## config.mk

```make
export PLATFORM = ihp-sg13g2
export DESIGN_NAME = lc3b_fetch_stage_flat
export DESIGN_NICKNAME = d
export VERILOG_FILES = /design/src/rtl/lc3b_fetch_stage_if.sv /design/src/rtl/lc3b_fetch_stage.sv /design/src/flat_wrapper.sv
export SDC_FILE = /design/constraint.sdc
export NUM_CORES = 1
export LEC_CHECK = 0
export BUFFER_PORTS_ARGS = -buffer_cell sg13g2_buf_2
export CAP_MARGIN = 20
export CORE_UTILIZATION = 35
export DETAILED_ROUTE_END_ITERATION = 12
export SLEW_MARGIN = 5
export SYNTH_ARGS = -nofsm -noshare
export SYNTH_HDL_FRONTEND = slang
export SYNTH_SLANG_ARGS = --single-unit
export TNS_END_PERCENT = 20
```

## constraint.sdc

```tcl
create_clock -name clk -period 1.1 [get_ports clk]
set_input_delay 0.22 -clock clk [delete_from_list [all_inputs] [get_ports clk]]
set_output_delay 0.22 -clock clk [all_outputs]
set_load 0.05 [all_outputs]
```

## src/rtl/lc3b_fetch_stage_if.sv

```systemverilog
// Instruction-fetch packet type and the instruction-memory read bus.
// The fetch stage is the master; it holds imem_read until imem_resp.
package lc3b_fetch_pkg;

  typedef struct packed {
    logic [15:0] pc;
    logic [15:0] inst;
    logic        valid;
    logic [2:0]  sr1;
    logic [2:0]  sr2;
    logic [2:0]  dr_sr;
    logic        sr2_mux_sel;
  } lc3b_ipacket;

endpackage

interface lc3b_fetch_stage_if;
  logic [15:0] imem_address;
  logic        imem_read;
  logic [15:0] imem_rdata;
  logic        imem_resp;

  modport master (output imem_address, output imem_read,
                  input  imem_rdata,   input  imem_resp);
  modport slave  (input  imem_address, input  imem_read,
                  output imem_rdata,   output imem_resp);
endinterface

```

## src/rtl/lc3b_fetch_stage.sv

```systemverilog
// LC-3b instruction fetch: owns the PC, reads instruction memory and feeds
// the IF/ID register with pre-decoded packets, using a one-entry skid buffer.
//
// state   | meaning
// FETCH   | read outstanding at pc; responses go to obuf, or skid if obuf is held
// SKID    | skid full, no read; waiting for IF/ID to take obuf
// DISCARD | wrong-path read still in flight at discard_addr; its data is dropped
module lc3b_fetch_stage
  import lc3b_fetch_pkg::*;
#(
  parameter logic [15:0] RESET_PC = 16'h0000,
  parameter logic [15:0] PC_STEP  = 16'd2
) (
  input  logic                clk,
  input  logic                reset,
  input  logic                stall,
  input  logic                redirect,
  input  logic [15:0]         redirect_pc,
  lc3b_fetch_stage_if.master  imem,
  output lc3b_ipacket         ipacket_out
);

  typedef enum logic [1:0] {FETCH, SKID, DISCARD} state_t;

  state_t      state;
  logic [15:0] pc;
  logic [15:0] discard_addr;
  logic [15:0] skid_inst;
  logic [15:0] skid_pc;
  logic        skid_valid;
  lc3b_ipacket obuf;

  logic consume;
  logic obuf_writable;

  function automatic lc3b_ipacket build_packet(input logic [15:0] inst,
                                               input logic [15:0] next_pc,
                                               input logic        valid);
    lc3b_ipacket p;
    p             = '0;
    p.inst        = inst;
    p.pc          = next_pc;
    p.valid       = valid;
    p.sr1         = inst[8:6];
    p.dr_sr       = inst[11:9];
    p.sr2         = inst[2:0];
    p.sr2_mux_sel = inst[5];
    return p;
  endfunction

  assign consume       = !stall;
  assign obuf_writable = !obuf.valid || consume;

  // The request is dropped combinationally while reset is held.
  assign imem.imem_read    = !reset && (state != SKID);
  assign imem.imem_address = (state == DISCARD) ? discard_addr : pc;
  assign ipacket_out       = obuf;

  always_ff @(posedge clk) begin
    if (reset) begin
      pc           <= RESET_PC;
      discard_addr <= RESET_PC;
      obuf         <= '0;
      skid_inst    <= '0;
      skid_pc      <= '0;
      skid_valid   <= 1'b0;
      state        <= FETCH;
    end else if (redirect) begin
      pc         <= redirect_pc;
      obuf.valid <= 1'b0;
      skid_valid <= 1'b0;
      case (state)
        FETCH: begin
          if (!imem.imem_resp) begin
            state        <= DISCARD;
            discard_addr <= pc;
          end
        end
        SKID:    state <= FETCH;
        DISCARD: if (imem.imem_resp) state <= FETCH;
        default: state <= FETCH;
      endcase
    end else begin
      case (state)
        FETCH: begin
          if (imem.imem_resp) begin
            pc <= pc + PC_STEP;
            if (obuf_writable) begin
              obuf <= build_packet(imem.imem_rdata, pc + PC_STEP, 1'b1);
            end else begin
              skid_inst  <= imem.imem_rdata;
              skid_pc    <= pc + PC_STEP;
              skid_valid <= 1'b1;
              state      <= SKID;
            end
          end else if (consume) begin
            obuf.valid <= 1'b0;
          end
        end
        SKID: begin
          if (consume) begin
            obuf       <= build_packet(skid_inst, skid_pc, skid_valid);
            skid_valid <= 1'b0;
            state      <= FETCH;
          end
        end
        DISCARD: begin
          if (consume) obuf.valid <= 1'b0;
          if (imem.imem_resp) state <= FETCH;
        end
        default: state <= FETCH;
      endcase
    end
  end

endmodule

```

## src/flat_wrapper.sv

```systemverilog
// flat-port wrapper written by rule: the top's interface ports become plain ports
module lc3b_fetch_stage_flat import lc3b_fetch_pkg::*;
#(
  parameter logic [15:0] RESET_PC = 16'h0000,
  parameter logic [15:0] PC_STEP  = 16'd2
)
  (clk, reset, stall, redirect, redirect_pc, ipacket_out, imem_imem_address, imem_imem_read, imem_imem_rdata, imem_imem_resp);
  lc3b_fetch_stage_if imem_i ();
  input  logic clk;
  input  logic reset;
  input  logic stall;
  input  logic redirect;
  input  logic [15:0] redirect_pc;
  output lc3b_ipacket ipacket_out;
  output wire logic [$bits(imem_i.imem_address)-1:0] imem_imem_address;
  output wire logic [$bits(imem_i.imem_read)-1:0] imem_imem_read;
  input wire logic [$bits(imem_i.imem_rdata)-1:0] imem_imem_rdata;
  input wire logic [$bits(imem_i.imem_resp)-1:0] imem_imem_resp;
  assign imem_imem_address = imem_i.imem_address;
  assign imem_imem_read = imem_i.imem_read;
  assign imem_i.imem_rdata = imem_imem_rdata;
  assign imem_i.imem_resp = imem_imem_resp;
  lc3b_fetch_stage #(.RESET_PC(RESET_PC), .PC_STEP(PC_STEP)) u_core (.clk(clk), .reset(reset), .stall(stall), .redirect(redirect), .redirect_pc(redirect_pc), .imem(imem_i), .ipacket_out(ipacket_out));
endmodule
```

## ihp-sg13g2_excerpts/config.mk

```make
# Excerpt of ihp-sg13g2/config.mk
# The design's config.mk overrides what is set with ?=.
export DONT_USE_CELLS += \
sg13g2_lgcp_1 \
sg13g2_sighold \
sg13g2_slgcp_1 \
sg13g2_dfrbp_2
export IO_PLACER_V ?= Metal2
export IO_PLACER_H ?= Metal3
export CORE_MARGIN ?= 17.5
export PLACE_DENSITY ?= 0.65
export MIN_ROUTING_LAYER    ?= Metal2
export MAX_ROUTING_LAYER    ?= Metal5
```

## ihp-sg13g2_excerpts/tech.lef

```lef
# Excerpt of ihp-sg13g2/lef/sg13g2_tech.lef
LAYER Metal2
  TYPE ROUTING ;
  DIRECTION VERTICAL ;
  PITCH 0.48 ;
  WIDTH 0.20 ;
END Metal2
LAYER Metal3
  TYPE ROUTING ;
  DIRECTION HORIZONTAL ;
  PITCH 0.42 ;
  WIDTH 0.20 ;
END Metal3
LAYER Metal4
  TYPE ROUTING ;
  DIRECTION VERTICAL ;
  PITCH 0.48 ;
  WIDTH 0.20 ;
END Metal4
LAYER Metal5
  TYPE ROUTING ;
  DIRECTION HORIZONTAL ;
  PITCH 0.42 ;
  WIDTH 0.20 ;
END Metal5
# Excerpt of ihp-sg13g2/lef/sg13g2_stdcell.lef
SITE CoreSite
  CLASS CORE ;
  SIZE 0.48 BY 3.78 ;
END CoreSite
```

## ihp-sg13g2_excerpts/setRC.tcl

```tcl
# Excerpt of ihp-sg13g2/setRC.tcl
# Resistance in kohm and capacitance in pF, per um of wire. Final timing uses extracted values instead.
set_layer_rc -layer Metal2 -resistance 2.53519E-03 -capacitance 1.69121E-04
set_layer_rc -layer Metal3 -resistance 1.54329E-03 -capacitance 1.82832E-04
set_layer_rc -layer Metal4 -resistance 6.31424E-04 -capacitance 1.66454E-04
set_layer_rc -layer Metal5 -resistance 6.84051E-04 -capacitance 8.57431E-05
set_wire_rc -signal -resistance 2.07259E-03 -capacitance 1.73072E-04
set_wire_rc -clock -resistance 2.48603E-03 -capacitance 1.44812E-04
```

## ihp-sg13g2_excerpts/cells.lib

```liberty
/* An excerpt, not the whole library; the values are those that the flow read. It holds, for a
   selection of cell families, the type with the most total area after synthesis of run 1. It also
   covers part of the worst setup path after layout of run 1. Some of that path's arcs have their
   delay table, with only the index points near the path's slews and loads. Of an arc's conditions,
   only those that set its delay on the path are kept. The other tables are samples, cut to their
   first index points. Everything else is left out. */
/* ihp-sg13g2/lib/sg13g2_stdcell_typ_1p20V_25C.lib */
library (sg13g2_stdcell_typ_1p20V_25C) {
  delay_model : table_lookup;
  capacitive_load_unit (1,pf);
  leakage_power_unit : "1pW";
  time_unit : "1ns";
  voltage_unit : "1V";
  input_threshold_pct_fall : 50;
  input_threshold_pct_rise : 50;
  nom_temperature : 25;
  nom_voltage : 1.2;
  output_threshold_pct_fall : 50;
  output_threshold_pct_rise : 50;
  slew_lower_threshold_pct_fall : 20;
  slew_lower_threshold_pct_rise : 20;
  slew_upper_threshold_pct_fall : 80;
  slew_upper_threshold_pct_rise : 80;
  operating_conditions (sg13g2_stdcell_typ_1p20V_25C) {
    process : 1;
    temperature : 25;
    voltage : 1.2;
  }
  lu_table_template (TIMING_DELAY_7x7ds1) {
    variable_1 : input_net_transition;
    variable_2 : total_output_net_capacitance;
  }
  power_lut_template (passive_POWER_7x1ds1) {
    variable_1 : input_transition_time;
  }
  cell (sg13g2_a21oi_1) {
    area : 9.072;
    cell_leakage_power : 114.477;
    pin (Y) {
      direction : "output";
      function : "!((A1*A2)+B1)";
      max_capacitance : 0.3;
    }
    pin (A1) {
      direction : "input";
      capacitance : 0.00301392;
      rise_capacitance : 0.00298592;
      fall_capacitance : 0.00304192;
    }
    pin (A2) {
      direction : "input";
      capacitance : 0.00304949;
      rise_capacitance : 0.00309582;
      fall_capacitance : 0.00300316;
    }
    pin (B1) {
      direction : "input";
      capacitance : 0.00287829;
      rise_capacitance : 0.0029488;
      fall_capacitance : 0.00280779;
    }
  }
  cell (sg13g2_buf_8) {
    area : 23.5872;
    pin (X) {
      direction : "output";
      function : "A";
      max_capacitance : 2.4;
      timing () {
        related_pin : "A";
        timing_sense : positive_unate;
        timing_type : combinational;
        cell_fall (TIMING_DELAY_7x7ds1) {
          index_1 ("0.0186, 0.0966");
          index_2 ("0.001, 0.1872");
          values ( \
            "0.0630408, 0.128584", \
            "0.100198, 0.166951" \
          );
        }
      }
    }
    pin (A) {
      direction : "input";
      capacitance : 0.00856578;
      rise_capacitance : 0.00870885;
      fall_capacitance : 0.00842272;
    }
  }
  cell (sg13g2_dfrbpq_1) {
    area : 48.9888;
    cell_leakage_power : 510.516;
    pin (Q) {
      direction : "output";
      function : "IQ";
      max_capacitance : 0.3;
    }
    pin (CLK) {
      direction : "input";
      capacitance : 0.00276968;
      rise_capacitance : 0.00296935;
      fall_capacitance : 0.00253673;
      internal_power () {
        rise_power (passive_POWER_7x1ds1) {
          index_1 ("0.0186, 0.0966");
          values ( \
            "0.0110468, 0.0106605" \
          );
        }
      }
    }
    pin (D) {
      direction : "input";
      capacitance : 0.00141962;
      rise_capacitance : 0.00140953;
      fall_capacitance : 0.00142972;
    }
    pin (RESET_B) {
      direction : "input";
      capacitance : 0.00508666;
      rise_capacitance : 0.00509659;
      fall_capacitance : 0.00507838;
    }
    ff (IQ,IQN) {
      clear : "RESET_B'";
      clocked_on : "CLK";
      next_state : "D";
    }
  }
  cell (sg13g2_dfrbpq_2) {
    area : 50.8032;
    pin (Q) {
      direction : "output";
      function : "IQ";
      max_capacitance : 0.6;
      timing () {
        related_pin : "CLK";
        timing_sense : non_unate;
        timing_type : rising_edge;
        cell_fall (TIMING_DELAY_7x7ds1) {
          index_1 ("0.0186, 0.0966");
          index_2 ("0.001, 0.0468");
          values ( \
            "0.166796, 0.229169", \
            "0.204373, 0.266674" \
          );
        }
      }
    }
    pin (CLK) {
      direction : "input";
      capacitance : 0.00277906;
      rise_capacitance : 0.00297907;
      fall_capacitance : 0.00254571;
    }
    pin (D) {
      direction : "input";
      capacitance : 0.00142328;
      rise_capacitance : 0.00141333;
      fall_capacitance : 0.00143324;
    }
    pin (RESET_B) {
      direction : "input";
      capacitance : 0.00513072;
      rise_capacitance : 0.00514108;
      fall_capacitance : 0.00512209;
    }
    ff (IQ,IQN) {
      clear : "RESET_B'";
      clocked_on : "CLK";
      next_state : "D";
    }
  }
  cell (sg13g2_inv_2) {
    area : 7.2576;
    pin (Y) {
      direction : "output";
      function : "!(A)";
      max_capacitance : 0.6;
      timing () {
        related_pin : "A";
        timing_sense : negative_unate;
        timing_type : combinational;
        cell_rise (TIMING_DELAY_7x7ds1) {
          index_1 ("0.0186, 0.0966");
          index_2 ("0.001, 0.0468, 0.078");
          values ( \
            "0.0178818, 0.0843021, 0.127549", \
            "0.0336635, 0.126716, 0.171697" \
          );
        }
      }
    }
    pin (A) {
      direction : "input";
      capacitance : 0.00567488;
      rise_capacitance : 0.0057764;
      fall_capacitance : 0.00557335;
    }
  }
  cell (sg13g2_mux2_1) {
    area : 18.144;
    pin (X) {
      direction : "output";
      function : "(!S*A0)+(S*A1)";
      max_capacitance : 0.3;
      timing () {
        related_pin : "S";
        timing_sense : negative_unate;
        timing_type : combinational;
        when : "(A0 * !A1)";
        cell_rise (TIMING_DELAY_7x7ds1) {
          index_1 ("0.0186, 0.0966");
          index_2 ("0.001, 0.0234, 0.039");
          values ( \
            "0.115562, 0.184804, 0.228487", \
            "0.148863, 0.218209, 0.261906" \
          );
        }
      }
    }
    pin (A0) {
      direction : "input";
      capacitance : 0.00278055;
      rise_capacitance : 0.00282301;
      fall_capacitance : 0.00273808;
    }
    pin (A1) {
      direction : "input";
      capacitance : 0.00288461;
      rise_capacitance : 0.0029269;
      fall_capacitance : 0.00284232;
    }
    pin (S) {
      direction : "input";
      capacitance : 0.00505031;
      rise_capacitance : 0.00509659;
      fall_capacitance : 0.00500403;
    }
  }
  cell (sg13g2_nand2_1) {
    area : 7.2576;
    cell_leakage_power : 81.2456;
    pin (Y) {
      direction : "output";
      function : "!(A*B)";
      max_capacitance : 0.3;
    }
    pin (A) {
      direction : "input";
      capacitance : 0.00288593;
      rise_capacitance : 0.00292764;
      fall_capacitance : 0.00284422;
    }
    pin (B) {
      direction : "input";
      capacitance : 0.00297812;
      rise_capacitance : 0.00309603;
      fall_capacitance : 0.0028602;
    }
  }
}
```

# Word-level counts from Yosys, hierarchy flattened
# Cells that the tools add are included.
# W data, S select, Z words.
[totals]
regBits = 110
input_bits = 37
out_inout_bits = 60
word_cells = 72
[classes]
n_addsub = 1
eq_ne = 12
mux = 25
n_bitwise = 3
reduce_logical = 18
[op_table]
columns = ["op", "n"]
rows = [
  ["$mux W43", 2],
  ["$mux W16", 4],
  ["$pmux W32 S2", 1],
  ["$mux W32", 1],
  ["$pmux W10 S2", 1],
  ["$add A16 B2 Y16 const B", 1],
  ["$mux W2", 6],
  ["$ne A3 B3 Y1 const B", 4],
  ["$reduce_and A4 Y1", 3],
  ["$mux W10", 1],
  ["$ne A2 B2 Y1 const B", 3],
  ["$pmux W2 S3", 1],
  ["$reduce_and A3 Y1", 2],
  ["$reduce_bool A2 Y1", 3],
  ["$mux W1", 5],
  ["$reduce_and A5 Y1", 1],
  ["$ne A2 B1 Y1 const B", 2],
  ["$pmux W2 S2", 1],
  ["$logic_not A1 Y1", 3],
  ["$ne A3 B2 Y1 const B", 1],
  ["$not A1 Y1", 3],
  ["$pmux W1 S3", 1],
  ["$reduce_bool A3 Y1", 1],
  ["$eq A2 B1 Y1 const B", 1],
  ["7 further kinds", 7],
]

# Logic depth before layout (Yosys ltp)
# Gate-level depths: netlist of run 1.
[logic_depth]
word_depth = 6
mapped_depth = 9
depth_no_buf = 5

# Least setup slack after synthesis of run 1
# OpenSTA, ideal clock, no wires.
[synth_timing]
path_kind = "reg-to-output"
start = "register u_core.state[1]"
end = "output port imem_imem_address[0]"
arrival_time_ns = 0.994
setup_slack_ns = -0.114
stages_incl_launch_ff = 7
path_buffers = 4
cell_sequence = "dfrbpq_1 -> buf_2 -> buf_2 -> nand2_1 -> buf_2 -> buf_2 -> mux2_1"
[synth_between]
elab_chain_len = 2
[synth_rtl]
columns = ["item", "line_no", "text"]
rows = [
  ["start, declared", "lc3b_fetch_stage.sv:25", "state_t state;"],
  ["start signal, assigned", "lc3b_fetch_stage.sv:67", "state <= FETCH;"],
  ["start signal, assigned", "lc3b_fetch_stage.sv:75", "state <= DISCARD;"],
  ["start signal, assigned", "lc3b_fetch_stage.sv:79", "SKID: state <= FETCH;"],
  ["$eq A2 B2 Y1", "lc3b_fetch_stage.sv:56", "assign imem.imem_address = (state == DISCARD) ? discard_addr : pc;"],
  ["$mux W16", "lc3b_fetch_stage.sv:56", ""],
  ["end, declared", "flat_wrapper.sv:15", "output wire logic [$bits(imem_i.imem_address)-1:0] imem_imem_address;"],
]
# No other way between the ends.

# Worst setup path after layout of run 1
[layout_timing]
start = "register u_core.state[0]"
end = "output port imem_imem_address[14]"
# The elaborated chain is that of the path after synthesis.

# Use of the excerpt's cells after synthesis of run 1
[synth_cells_by_type]
columns = ["cell", "n", "area_um2"]
rows = [
  ["dfrbpq_1", 100, 4898.9],
  ["nand2_1", 115, 834.6],
  ["a21oi_1", 72, 653.2],
  ["mux2_1", 31, 562.5],
  ["buf_8", 6, 141.5],
  ["types not in the excerpt (29)", 285, 2721.6],
  ["all cells", 609, 9812.2],
]

# Cell delays on the worst setup path of the routed design of run 1
# Loads are pin plus wire capacitance. Wire resistance can move a delay away from a plain table lookup.
[layout_launch]
path_kind = "reg-to-output"
launch_clk_at_ns = 0.2927
[layout_path_arcs]
columns = ["cell", "pins", "edges", "input_wire_delay_ns", "input_transition_ns", "fanout", "output_load_pF", "cell_delay_ns"]
rows = [
  ["dfrbpq_2", "CLK -> Q", "rise -> fall", 0.0000, 0.0299, 3, 0.0172, 0.1942],
  ["inv_2", "A -> Y", "fall -> rise", 0.0003, 0.0392, 2, 0.0101, 0.0366],
  ["nand2_2", "A -> Y", "rise -> fall", 0.0001, 0.0304, 3, 0.0273, 0.0902],
  ["buf_8", "A -> X", "fall -> fall", 0.0006, 0.0930, 7, 0.0498, 0.1155],
  ["mux2_1", "S -> X", "fall -> rise", 0.0013, 0.0350, 1, 0.0139, 0.1623],
  ["buf_8", "A -> X", "rise -> rise", 0.0003, 0.0732, 1, 0.0546, 0.1031],
]
[layout_capture]
arrival_time_ns = 0.9981
t_required_ns = 0.8800
setup_slack_ns = -0.1181

==> results.yml, run 1 <==
run_status:
  outcome: "finished with violations"
  failed_checks: "fanout limit, setup timing"
setup_path:
  r2r_start: "u_core.pc[4]$_SDFFE_PP0P_"
  cp_max_fo: 7
  r2r_end: "u_core.pc[13]$_SDFFE_PP0P_"
  arrival_ns: 1.00
  critPathLaunch: "u_core.state[0]$_SDFFE_PP0P_"
  cp-endpoint: "imem_imem_address[14]"
  r2r_slack_ns: -0.11
  crit_type: "flip-flop to output pin"
  end_kind: "output pin"
  startpoint_type: "flip-flop"
  reg2regPathDepth: 8
  crit_required_ns: 0.88
worst_hold_path:
  hp-class: "primary input to flip-flop"
route:
  viasPerCell: 5.17
  routed_wl_um: 20000
  firstDrtPassIters: 4
  ant_nets: 0
  drc_errors: 0
  vias: 4551
  wl_per_cell_um: 22.7
  dr.first_iter.drc_count: 168
finish:
  syn_to_final_growth_pct: 33.8
  final_cells: 881
  n_antenna_cell: 0
  fin_nets: 908
  drive_gt1_share_pct: 23.3
global_route:
  grt_max_degree: 17
  grt_pass1_wl_um: 31600
  grt_usage_pct: 6.62
  grt_overflow: 0
  grt_pass1_vias: 4826
  antenna_found_initial: 0
yosys:
  synth_comb_area_leader: "simple AND/OR/NAND/NOR gates"
  synthXorXnorAreaFrac_pct: 4.29
  ys_warn_count: 1
  synth-simple-area-share_pct: 20.7
  avgSynthCellArea_um2: 16.1
  synth_cells: 609
  ys_ff_latch: 100
  synth_compound_area_share_pct: 10.6
  syn-cell-area_um2: 9810
  yosysSeqAreaShare_pct: 49.9
  synthMuxAreaShare_pct: 5.94
  ys_types: 34
power:
  power_density_nw_per_um2: 717
  finalPower_w: 0.00941
  vdd_ir_drop_max_v: 0.0150
  leakagePower_nw: 959
sta:
  slew_headroom_pct: 90.5
  tightest_slew_ns: 0.238
  fmax_ghz: 0.821
  rsz0062_at_grt: "yes"
  setup_viol: 63
  hold_viol: 0
  drv_fanout: 1
  clock_skew_ns: 0.00715
  fin_crit_ns: 1.22
  timing.final.crit_share_pct: 111
  slew_violations: 0
  finalWorstSetupSlack_ns: -0.118
floorplan:
  die_h_um: 202
  start_util_pct: 36.1
  taps: 0
  core-area_um2: 27200
  die_x_um: 202
  io_pins: 97
  std_cell_rows: 43
  die_area_um2: 41000
clocking:
  clock_path_buffers: 2
  cts_root_buf: "buf_8"
  cts_htree_levels: 4
  clk_pin_slew_ns: 0.03
  cts-buffers-inserted: 17
  clock_latency_ns: 0.30
  cts_tree: "built"
  cts.sink_count: 100
placement:
  dp_hpwl_um: 15700
  place.gp.congestion: 0.513
  io_buffer_count: 96
  dp.cells: 845
job:
  drv_cap: 0
-- Yosys cell counts --
| master | number | area share, % |
|---|---|---|
| mux2_2 | 1 | 0.20 |
| a22oi_1 | 1 | 0.11 |
| nor4_2 | 3 | 0.67 |
| nand3_1 | 8 | 0.74 |
| tiehi | 1 | 0.074 |
| and4_1 | 1 | 0.15 |
| inv_1 | 13 | 0.72 |
| o21ai_1 | 34 | 3.1 |
| or3_1 | 1 | 0.13 |
| nand4_1 | 4 | 0.44 |
| a21o_1 | 1 | 0.13 |
| buf_16 | 2 | 0.92 |
| or4_1 | 1 | 0.15 |
| buf_2 | 27 | 2.5 |
| nand2_1 | 115 | 8.5 |
| nand3b_1 | 1 | 0.13 |
| or2_1 | 2 | 0.18 |
| xor2_1 | 18 | 2.7 |
| a21oi_1 | 72 | 6.7 |
| xnor2_1 | 11 | 1.6 |
| buf_4 | 3 | 0.44 |
| nor3_1 | 29 | 2.7 |
| buf_8 | 6 | 1.4 |
| nor3_2 | 1 | 0.17 |
| nor4_1 | 3 | 0.33 |
| dfrbpq_1 | 100 | 50 |
| nor2_1 | 73 | 5.4 |
| buf_1 | 32 | 2.4 |
| mux2_1 | 31 | 5.7 |
| nand2b_1 | 4 | 0.37 |
| and3_1 | 4 | 0.52 |
| nor2b_1 | 2 | 0.18 |
| a221oi_1 | 3 | 0.44 |
| a21oi_2 | 1 | 0.15 |
-- flip-flops by register name, summed over array words and instances (netlist names) --
signal and count:
u_core.ipacket_out 33, u_core.skid_inst 16, u_core.pc 16, u_core.discard_addr 16, u_core.skid_valid 1, u_core.skid_pc 16, u_core.state 2
-- area by class of cell --
type,count,area [µm²]
sequential,100,4910
fill,1601,14000
multi-input combinational,425,4220
timing repair buffer,214,2390
tie,100,726
clock buffer,17,749
inverter,13,72.6
clock inverter,12,65.3
-- cells in the final DEF (no fill, tap or decap), types with 6 or more instances in the layout --
cell type / count
buf_2: 104
buf_4: 12
mux2_1: 22
xor2_1: 18
tiehi: 100
nor3_2: 7
nand3_1: 8
o21ai_1: 34
nor4_2: 6
nand2_1: 113
buf_1: 65
buf_8: 33
dfrbpq_1: 96
mux2_2: 10
nor2_1: 70
a21oi_1: 70
xnor2_1: 11
buf_16: 17
nor3_1: 23
inv_1: 24
-- cells by family after synthesis --
group / Yosys count
other: 1
AO/OA/AOI/OAI: 112
flip-flops: 100
XOR/XNOR: 29
AND/OR/NAND/NOR: 252
buffers and inverters: 83
multiplexers: 32
-- timing repair --
action / 4_1_cts / 5_1_grt
setup buffers: 3 / 4
hold buffers: 0 / 0
resized for setup: 59 / 12
pin swaps: 7 / 13
hold endpoints to repair: 0 / 0
setup endpoints to repair: 60 / 108
-- how the worst min path moves through the flow --
stage                                                 from                                to  cells past startpoint
final                                   imem_imem_rdata[8]  u_core.skid_inst[8]$_SDFFE_PP0P_                      3
after global routing                    imem_imem_rdata[8]  u_core.skid_inst[8]$_SDFFE_PP0P_                      3
after global placement    u_core.skid_inst[5]$_SDFFE_PP0P_  u_core.skid_inst[5]$_SDFFE_PP0P_                      2
after floorplan           u_core.skid_inst[0]$_SDFFE_PP0P_  u_core.skid_inst[0]$_SDFFE_PP0P_                      2
after CTS                               imem_imem_rdata[8]  u_core.skid_inst[8]$_SDFFE_PP0P_                      3
after detailed placement  u_core.skid_inst[2]$_SDFFE_PP0P_  u_core.skid_inst[2]$_SDFFE_PP0P_                      2
-- critical path, stage by stage (launching register included) --
cell and delay [ns]:
dfrbpq_2 0.19, inv_2 0.04, nand2_2 0.09, buf_8 0.12, mux2_1 0.16, buf_8 0.10
-- routing by layer --
metal / wire length [µm] / up-vias / track usage [%]
Metal3: 9570 / 58 / 11.3
Metal2: 10100 / 1975 / 15.6
Metal5: 0 / - / 0
Metal4: 273 / 0 / 0.0324
Metal1: - / 2518 / -
-- power breakdown --
group	switching [W]	total, W	internal (W)
registers	0.0000473	0.00512	0.00507
logic	0.000568	0.000952	0.000384
clock network	0.00113	0.00334	0.00221
-- metrics by stage --
step | cell area, µm² | setup WS (ns) | util (%) | setup TNS [ns] | hold WS [ns]
global placement | 11800 | -0.0703 | 43.5 | -1.88 | 0.284
floorplan | 10600 | -0.0463 | - | -0.0882 | 0.277
CTS | 13000 | -0.128 | 48.0 | -3.74 | 0.0757
detailed placement | 11800 | -0.0807 | 43.5 | -2.01 | 0.288
global route | 13100 | -0.197 | 48.3 | -10.90 | 0.0656
finish | 13100 | -0.118 | 48.3 | -3.73 | 0.0974
No activity file was read; power rests on OpenSTA's default activity.
==> run 2: changes to the inputs <==
Settings changed: CELL_PAD_IN_SITES_DETAIL_PLACEMENT set to 0, CELL_PAD_IN_SITES_GLOBAL_PLACEMENT set to 2, CORE_UTILIZATION 35 to 34, PLACE_DENSITY_LB_ADDON set to 0.1, SKIP_CTS_REPAIR_TIMING set to 1.
==> run 2 against run 1 <==
Against the previous run:
- the run still ends with fanout limit, setup timing unresolved
- setup slack got worse by 0.019 ns
- combinational power down 0.6%
- register-to-register slack worse by 0.02 ns
- clock power barely moved
- final cell count up 0.45%
- clock skew is 0.0040 ns lower
==> results.yml, run 2 (synthesized netlist as in run 1, its figures left out) <==
sta:
  hold_viol: 0
  fmax_ghz: 0.808
  slew_violations: 0
  setup_viol: 50
  finalWorstSetupSlack_ns: -0.137
  rsz0062_at_grt: "yes"
  slew_headroom_pct: 90.5
  fin_hold_ws_ns: 0.0901
  fin_crit_ns: 1.24
  drv_fanout: 1
  tightest_slew_ns: 0.237
  clock_skew_ns: 0.00317
  timing.final.crit_share_pct: 112
  setup-tns-final_ns: -3.60
power:
  leakagePower_nw: 1010
  vdd_ir_drop_max_v: 0.00704
  finalPower_w: 0.00941
  power_density_nw_per_um2: 714
job:
  drv_cap: 0
finish:
  largest_reg_flops: 33
  final_cells: 885
  final_common_cell: "nand2_1"
  multi_input_area_um2: 4170
  final_cell_mix: "nand2_1 (113), buf_2 (100), tiehi (100), dfrbpq_1 (96), nor2_1 (71)"
  n_antenna_cell: 0
  nFillCells: 1741
  ff_latch_area_um2: 4910
  fin_nets: 912
  drive_gt1_share_pct: 23.2
  syn_to_final_growth_pct: 34.2
  postLayoutCellArea_um2: 13200
clocking:
  clk_pin_slew_ns: 0.03
  cts-buffers-inserted: 17
  cts_tree: "built"
  cts.sink_count: 100
  cts_htree_levels: 4
  cts_root_buf: "buf_8"
  clock_path_buffers: 2
  clock_latency_ns: 0.30
route:
  vias: 4503
  dr.first_iter.drc_count: 133
  wl_per_cell_um: 23.0
  wl_metal4_um: 62
  ant_nets: 0
  dr_wl_metal3_um: 9770
  wl_metal2_um: 10600
  routed_wl_um: 20400
  viasPerCell: 5.09
  firstDrtPassIters: 4
  drc_errors: 0
floorplan:
  core-area_um2: 28200
  die_area_um2: 42000
  die_x_um: 205
  taps: 0
  io_pins: 97
  std_cell_rows: 44
  die_h_um: 205
  start_util_pct: 34.8
setup_path:
  r2r_slack_ns: -0.13
  startpoint_type: "flip-flop"
  arrival_ns: 1.02
  crit_type: "flip-flop to output pin"
  crit_required_ns: 0.88
  cp_max_fo: 8
  end_kind: "output pin"
global_route:
  grt_overflow: 0
  grt_pass1_vias: 4917
  antenna_found_initial: 0
  grt_pass1_wl_um: 31800
  grt_usage_pct: 6.67
  grt_max_degree: 17
run_status:
  failed_checks: "fanout limit, setup timing"
  outcome: "finished with violations"
worst_hold_path:
  hp-class: "primary input to flip-flop"
placement:
  dp.cells: 847
  dp_hpwl_um: 16300
  post_dp_cell_area_um2: 11800
  io_buffer_count: 96
  place.gp.congestion: 0.508
run 2: cell count changes in the layout (fill, tap and decap cells not counted), moves of 2 or more:
cell    before  now
nor3_2       7    3
nor3_1      23   27
buf_2      104  100
buf_4       12   21
buf_8       33   35
buf_1       65   63
run 2: final timing paths:
check,cells after the start,to,from
worst max-delay path,5,imem_imem_address[15],u_core.state[0]$_SDFFE_PP0P_
worst min-delay path,3,u_core.pc[0]$_SDFFE_PP0P_,redirect_pc[0]
worst max register to register,7,u_core.pc[15]$_SDFFE_PP0P_,u_core.pc[1]$_SDFFE_PP0P_
worst min register to register,2,u_core.ipacket_out[30]$_SDFFE_PP0P_,u_core.ipacket_out[30]$_SDFFE_PP0P_
run 2: critical path, stage by stage (launching register included):
cell	delay, ns
dfrbpq_2	0.21
inv_4	0.03
nand2_2	0.08
buf_8	0.12
mux2_1	0.16
buf_8	0.10
run 2: final cells by class:
cell class	count	share of cell area (%)
multi-input combinational	425	31.7
clock buffer	17	5.69
clock inverter	12	0.496
tie	100	5.51
inverter	13	0.579
sequential	100	37.3
timing repair buffer	218	18.8
run 2: per-layer routing:
layer / track usage [%] / up-vias / part of all wire, %
Metal5: 0 / - / 0
Metal4: 0 / 0 / 0.30
Metal3: 11.6 / 14 / 48
Metal2: 15.5 / 1966 / 52
Metal1: - / 2523 / -
run 2: where the power goes:
group / switching, W / internal (W) / total [W]
registers: 0.0000464 / 0.00507 / 0.00512
logic: 0.000564 / 0.000382 / 0.000946
clock network: 0.00113 / 0.00221 / 0.00334
total: 0.00174 / 0.00766 / 0.00941
run 2: stage by stage:
stage | utilization [%] | setup slack (ns)
after detailed placement | 42.0 | -0.165
after global placement | 42.0 | -0.118
after CTS | 44.9 | -0.351
after global routing | 46.7 | -0.223
final | 46.7 | -0.137
after floorplan | - | -0.0463
==> run 3: changes to the inputs <==
Settings changed: SETUP_SLACK_MARGIN set to 0.1, SLEW_MARGIN 5 to 20.
==> run 3 against run 2 <==
Against the previous run:
- the flow still finishes with violations (fanout limit, setup timing)
- power increased by 0.52%
- routed wire length increased by 3.4%
- critical path depth unchanged
- first-iteration DRC count increased by 45%
- largest cell class unchanged
- non-clock buffer count increased by 28
- clock skew increased by 0.0020 ns
- setup slack got worse by 0.021 ns
- critical path type unchanged
- final cell count increased by 3.2%
- critical endpoint is now imem_imem_address[12]
==> results.yml, run 3 (synthesized netlist as in run 1, its figures left out) <==
sta:
  finalWorstSetupSlack_ns: -0.158
  fmax_ghz: 0.795
  drv_fanout: 1
  timing.final.crit_share_pct: 114
  slew_headroom_pct: 91.6
  rsz0062_at_grt: "yes"
  fin_crit_ns: 1.26
  hold_viol: 0
  setup-tns-final_ns: -2.95
  slew_violations: 0
  clock_skew_ns: 0.00514
  setup_viol: 51
  tightest_slew_ns: 0.210
finish:
  largest_reg_flops: 33
  nFillCells: 1698
  syn_to_final_growth_pct: 40.3
  postLayoutCellArea_um2: 13800
  n_antenna_cell: 0
  final_common_cell: "buf_2"
  fin_nets: 940
  drive_gt1_share_pct: 27.4
  final_cell_mix: "buf_2 (103), nand2_1 (101), tiehi (100), dfrbpq_1 (94), buf_1 (84)"
route:
  viasPerCell: 5.14
  vias: 4696
  firstDrtPassIters: 4
  ant_nets: 0
  drc_errors: 0
  dr.first_iter.drc_count: 193
  wl_per_cell_um: 23.1
  routed_wl_um: 21100
setup_path:
  startpoint_type: "flip-flop"
  crit_required_ns: 0.88
  crit_top_cell: "buf_8"
  path_delay_family: "buffers and inverters"
  critPathMaxStageDelay_ns: 0.21
  path_cells: "inv_2 -> nand2_2 -> buf_8 -> mux2_1 -> buf_8"
  cp_slowest_cell: "dfrbpq_2"
  cp_num_buf_inv: 3
  arrival_ns: 1.04
  end_kind: "output pin"
  cp_max_fo: 8
  crit_type: "flip-flop to output pin"
clocking:
  clock_path_buffers: 2
  cts_root_buf: "buf_8"
  cts_htree_levels: 4
  clock_latency_ns: 0.30
  clk_pin_slew_ns: 0.03
  cts.sink_count: 100
  cts-buffers-inserted: 17
  cts_tree: "built"
global_route:
  grt_pass1_vias: 5060
  grt_usage_pct: 6.81
  grt_pass1_wl_um: 32700
  antenna_found_initial: 0
  grt_max_degree: 17
  grt_overflow: 0
floorplan:
  die_area_um2: 42000
  io_pins: 97
  die_h_um: 205
  die_x_um: 205
  taps: 0
  start_util_pct: 34.8
  core-area_um2: 28200
  std_cell_rows: 44
power:
  clkPwrFrac_pct: 35.3
  combPwrFrac_pct: 10.6
  p_int_w: 0.00769
  power_density_nw_per_um2: 687
  p_seq_share_pct: 54.1
  p_sw_share_pct: 18.6
  power.switching_w: 0.00176
  vdd_ir_drop_max_v: 0.0128
  leakagePower_nw: 984
placement:
  io_buffer_count: 96
  place.gp.congestion: 0.500
  post_dp_cell_area_um2: 12100
  dp_hpwl_um: 16700
run_status:
  outcome: "finished with violations"
  failed_checks: "fanout limit, setup timing"
worst_hold_path:
  hp-class: "primary input to flip-flop"
job:
  drv_cap: 0
[run 3: changes by cell type in the layout (fill, tap and decap cells not counted), sizes merged]
cell and change:
buf +28
[run 3: routing by layer]
metal / global-route usage (%) / vias up / routed length [µm]
Metal2: 15.8 / 2065 / 10800
Metal1: - / 2584 / -
Metal5: 0 / - / 0
Metal3: 11.8 / 47 / 10100
Metal4: 0 / 0 / 244
[run 3: final timing paths]
path	from	to	slack [ns]	cells after the start
max	u_core.state[0]$_SDFFE_PP0P_	imem_imem_address[12]	-0.16	5
min	redirect_pc[3]	u_core.pc[3]$_SDFFE_PP0P_	0.1	3
max reg2reg	u_core.pc[1]$_SDFFE_PP0P_	u_core.pc[15]$_SDFFE_PP0P_	-0.07	6
min reg2reg	u_core.skid_inst[6]$_SDFFE_PP0P_	u_core.skid_inst[6]$_SDFFE_PP0P_	0.29	2
[run 3: cell type report]
class,instances,area [µm²],share of cell area [%]
flip-flops and latches,100,4910,35.7
multi-input cells,425,4340,31.5
repair buffers,246,2900,21.1
clock buffers,17,749,5.44
tie cells,100,726,5.27
inverters,13,72.6,0.527
clock inverters,12,65.3,0.475
[run 3: worst min-delay path, stage by stage]
cell     delay [ns]
buf_2          0.06
nand2_1        0.04
a21oi_1        0.05
[run 3: stage by stage]
stage          util, %  setup WS, ns  power [W]  hold WS [ns]  instances
2_1_floorplan        -       -0.0447    0.00578         0.277        708
3_3_place_gp      42.8        -0.119    0.00606         0.283        865
3_5_place_dp      42.8        -0.123    0.00606         0.287        865
4_1_cts           45.7        -0.323    0.00945        0.0775        894
5_1_grt           48.8        -0.252    0.00977        0.0789        913
6_report          48.8        -0.158    0.00945        0.0997        913
[run 3: power groups by stage]
stage	registers (W)	logic, W	clock network, W
2_1_floorplan	0.00525	0.000528	0
3_3_place_gp	0.00516	0.000897	0
3_5_place_dp	0.00516	0.000900	0
4_1_cts	0.00512	0.000903	0.00343
5_1_grt	0.00513	0.00109	0.00356
6_report	0.00512	0.00100	0.00334
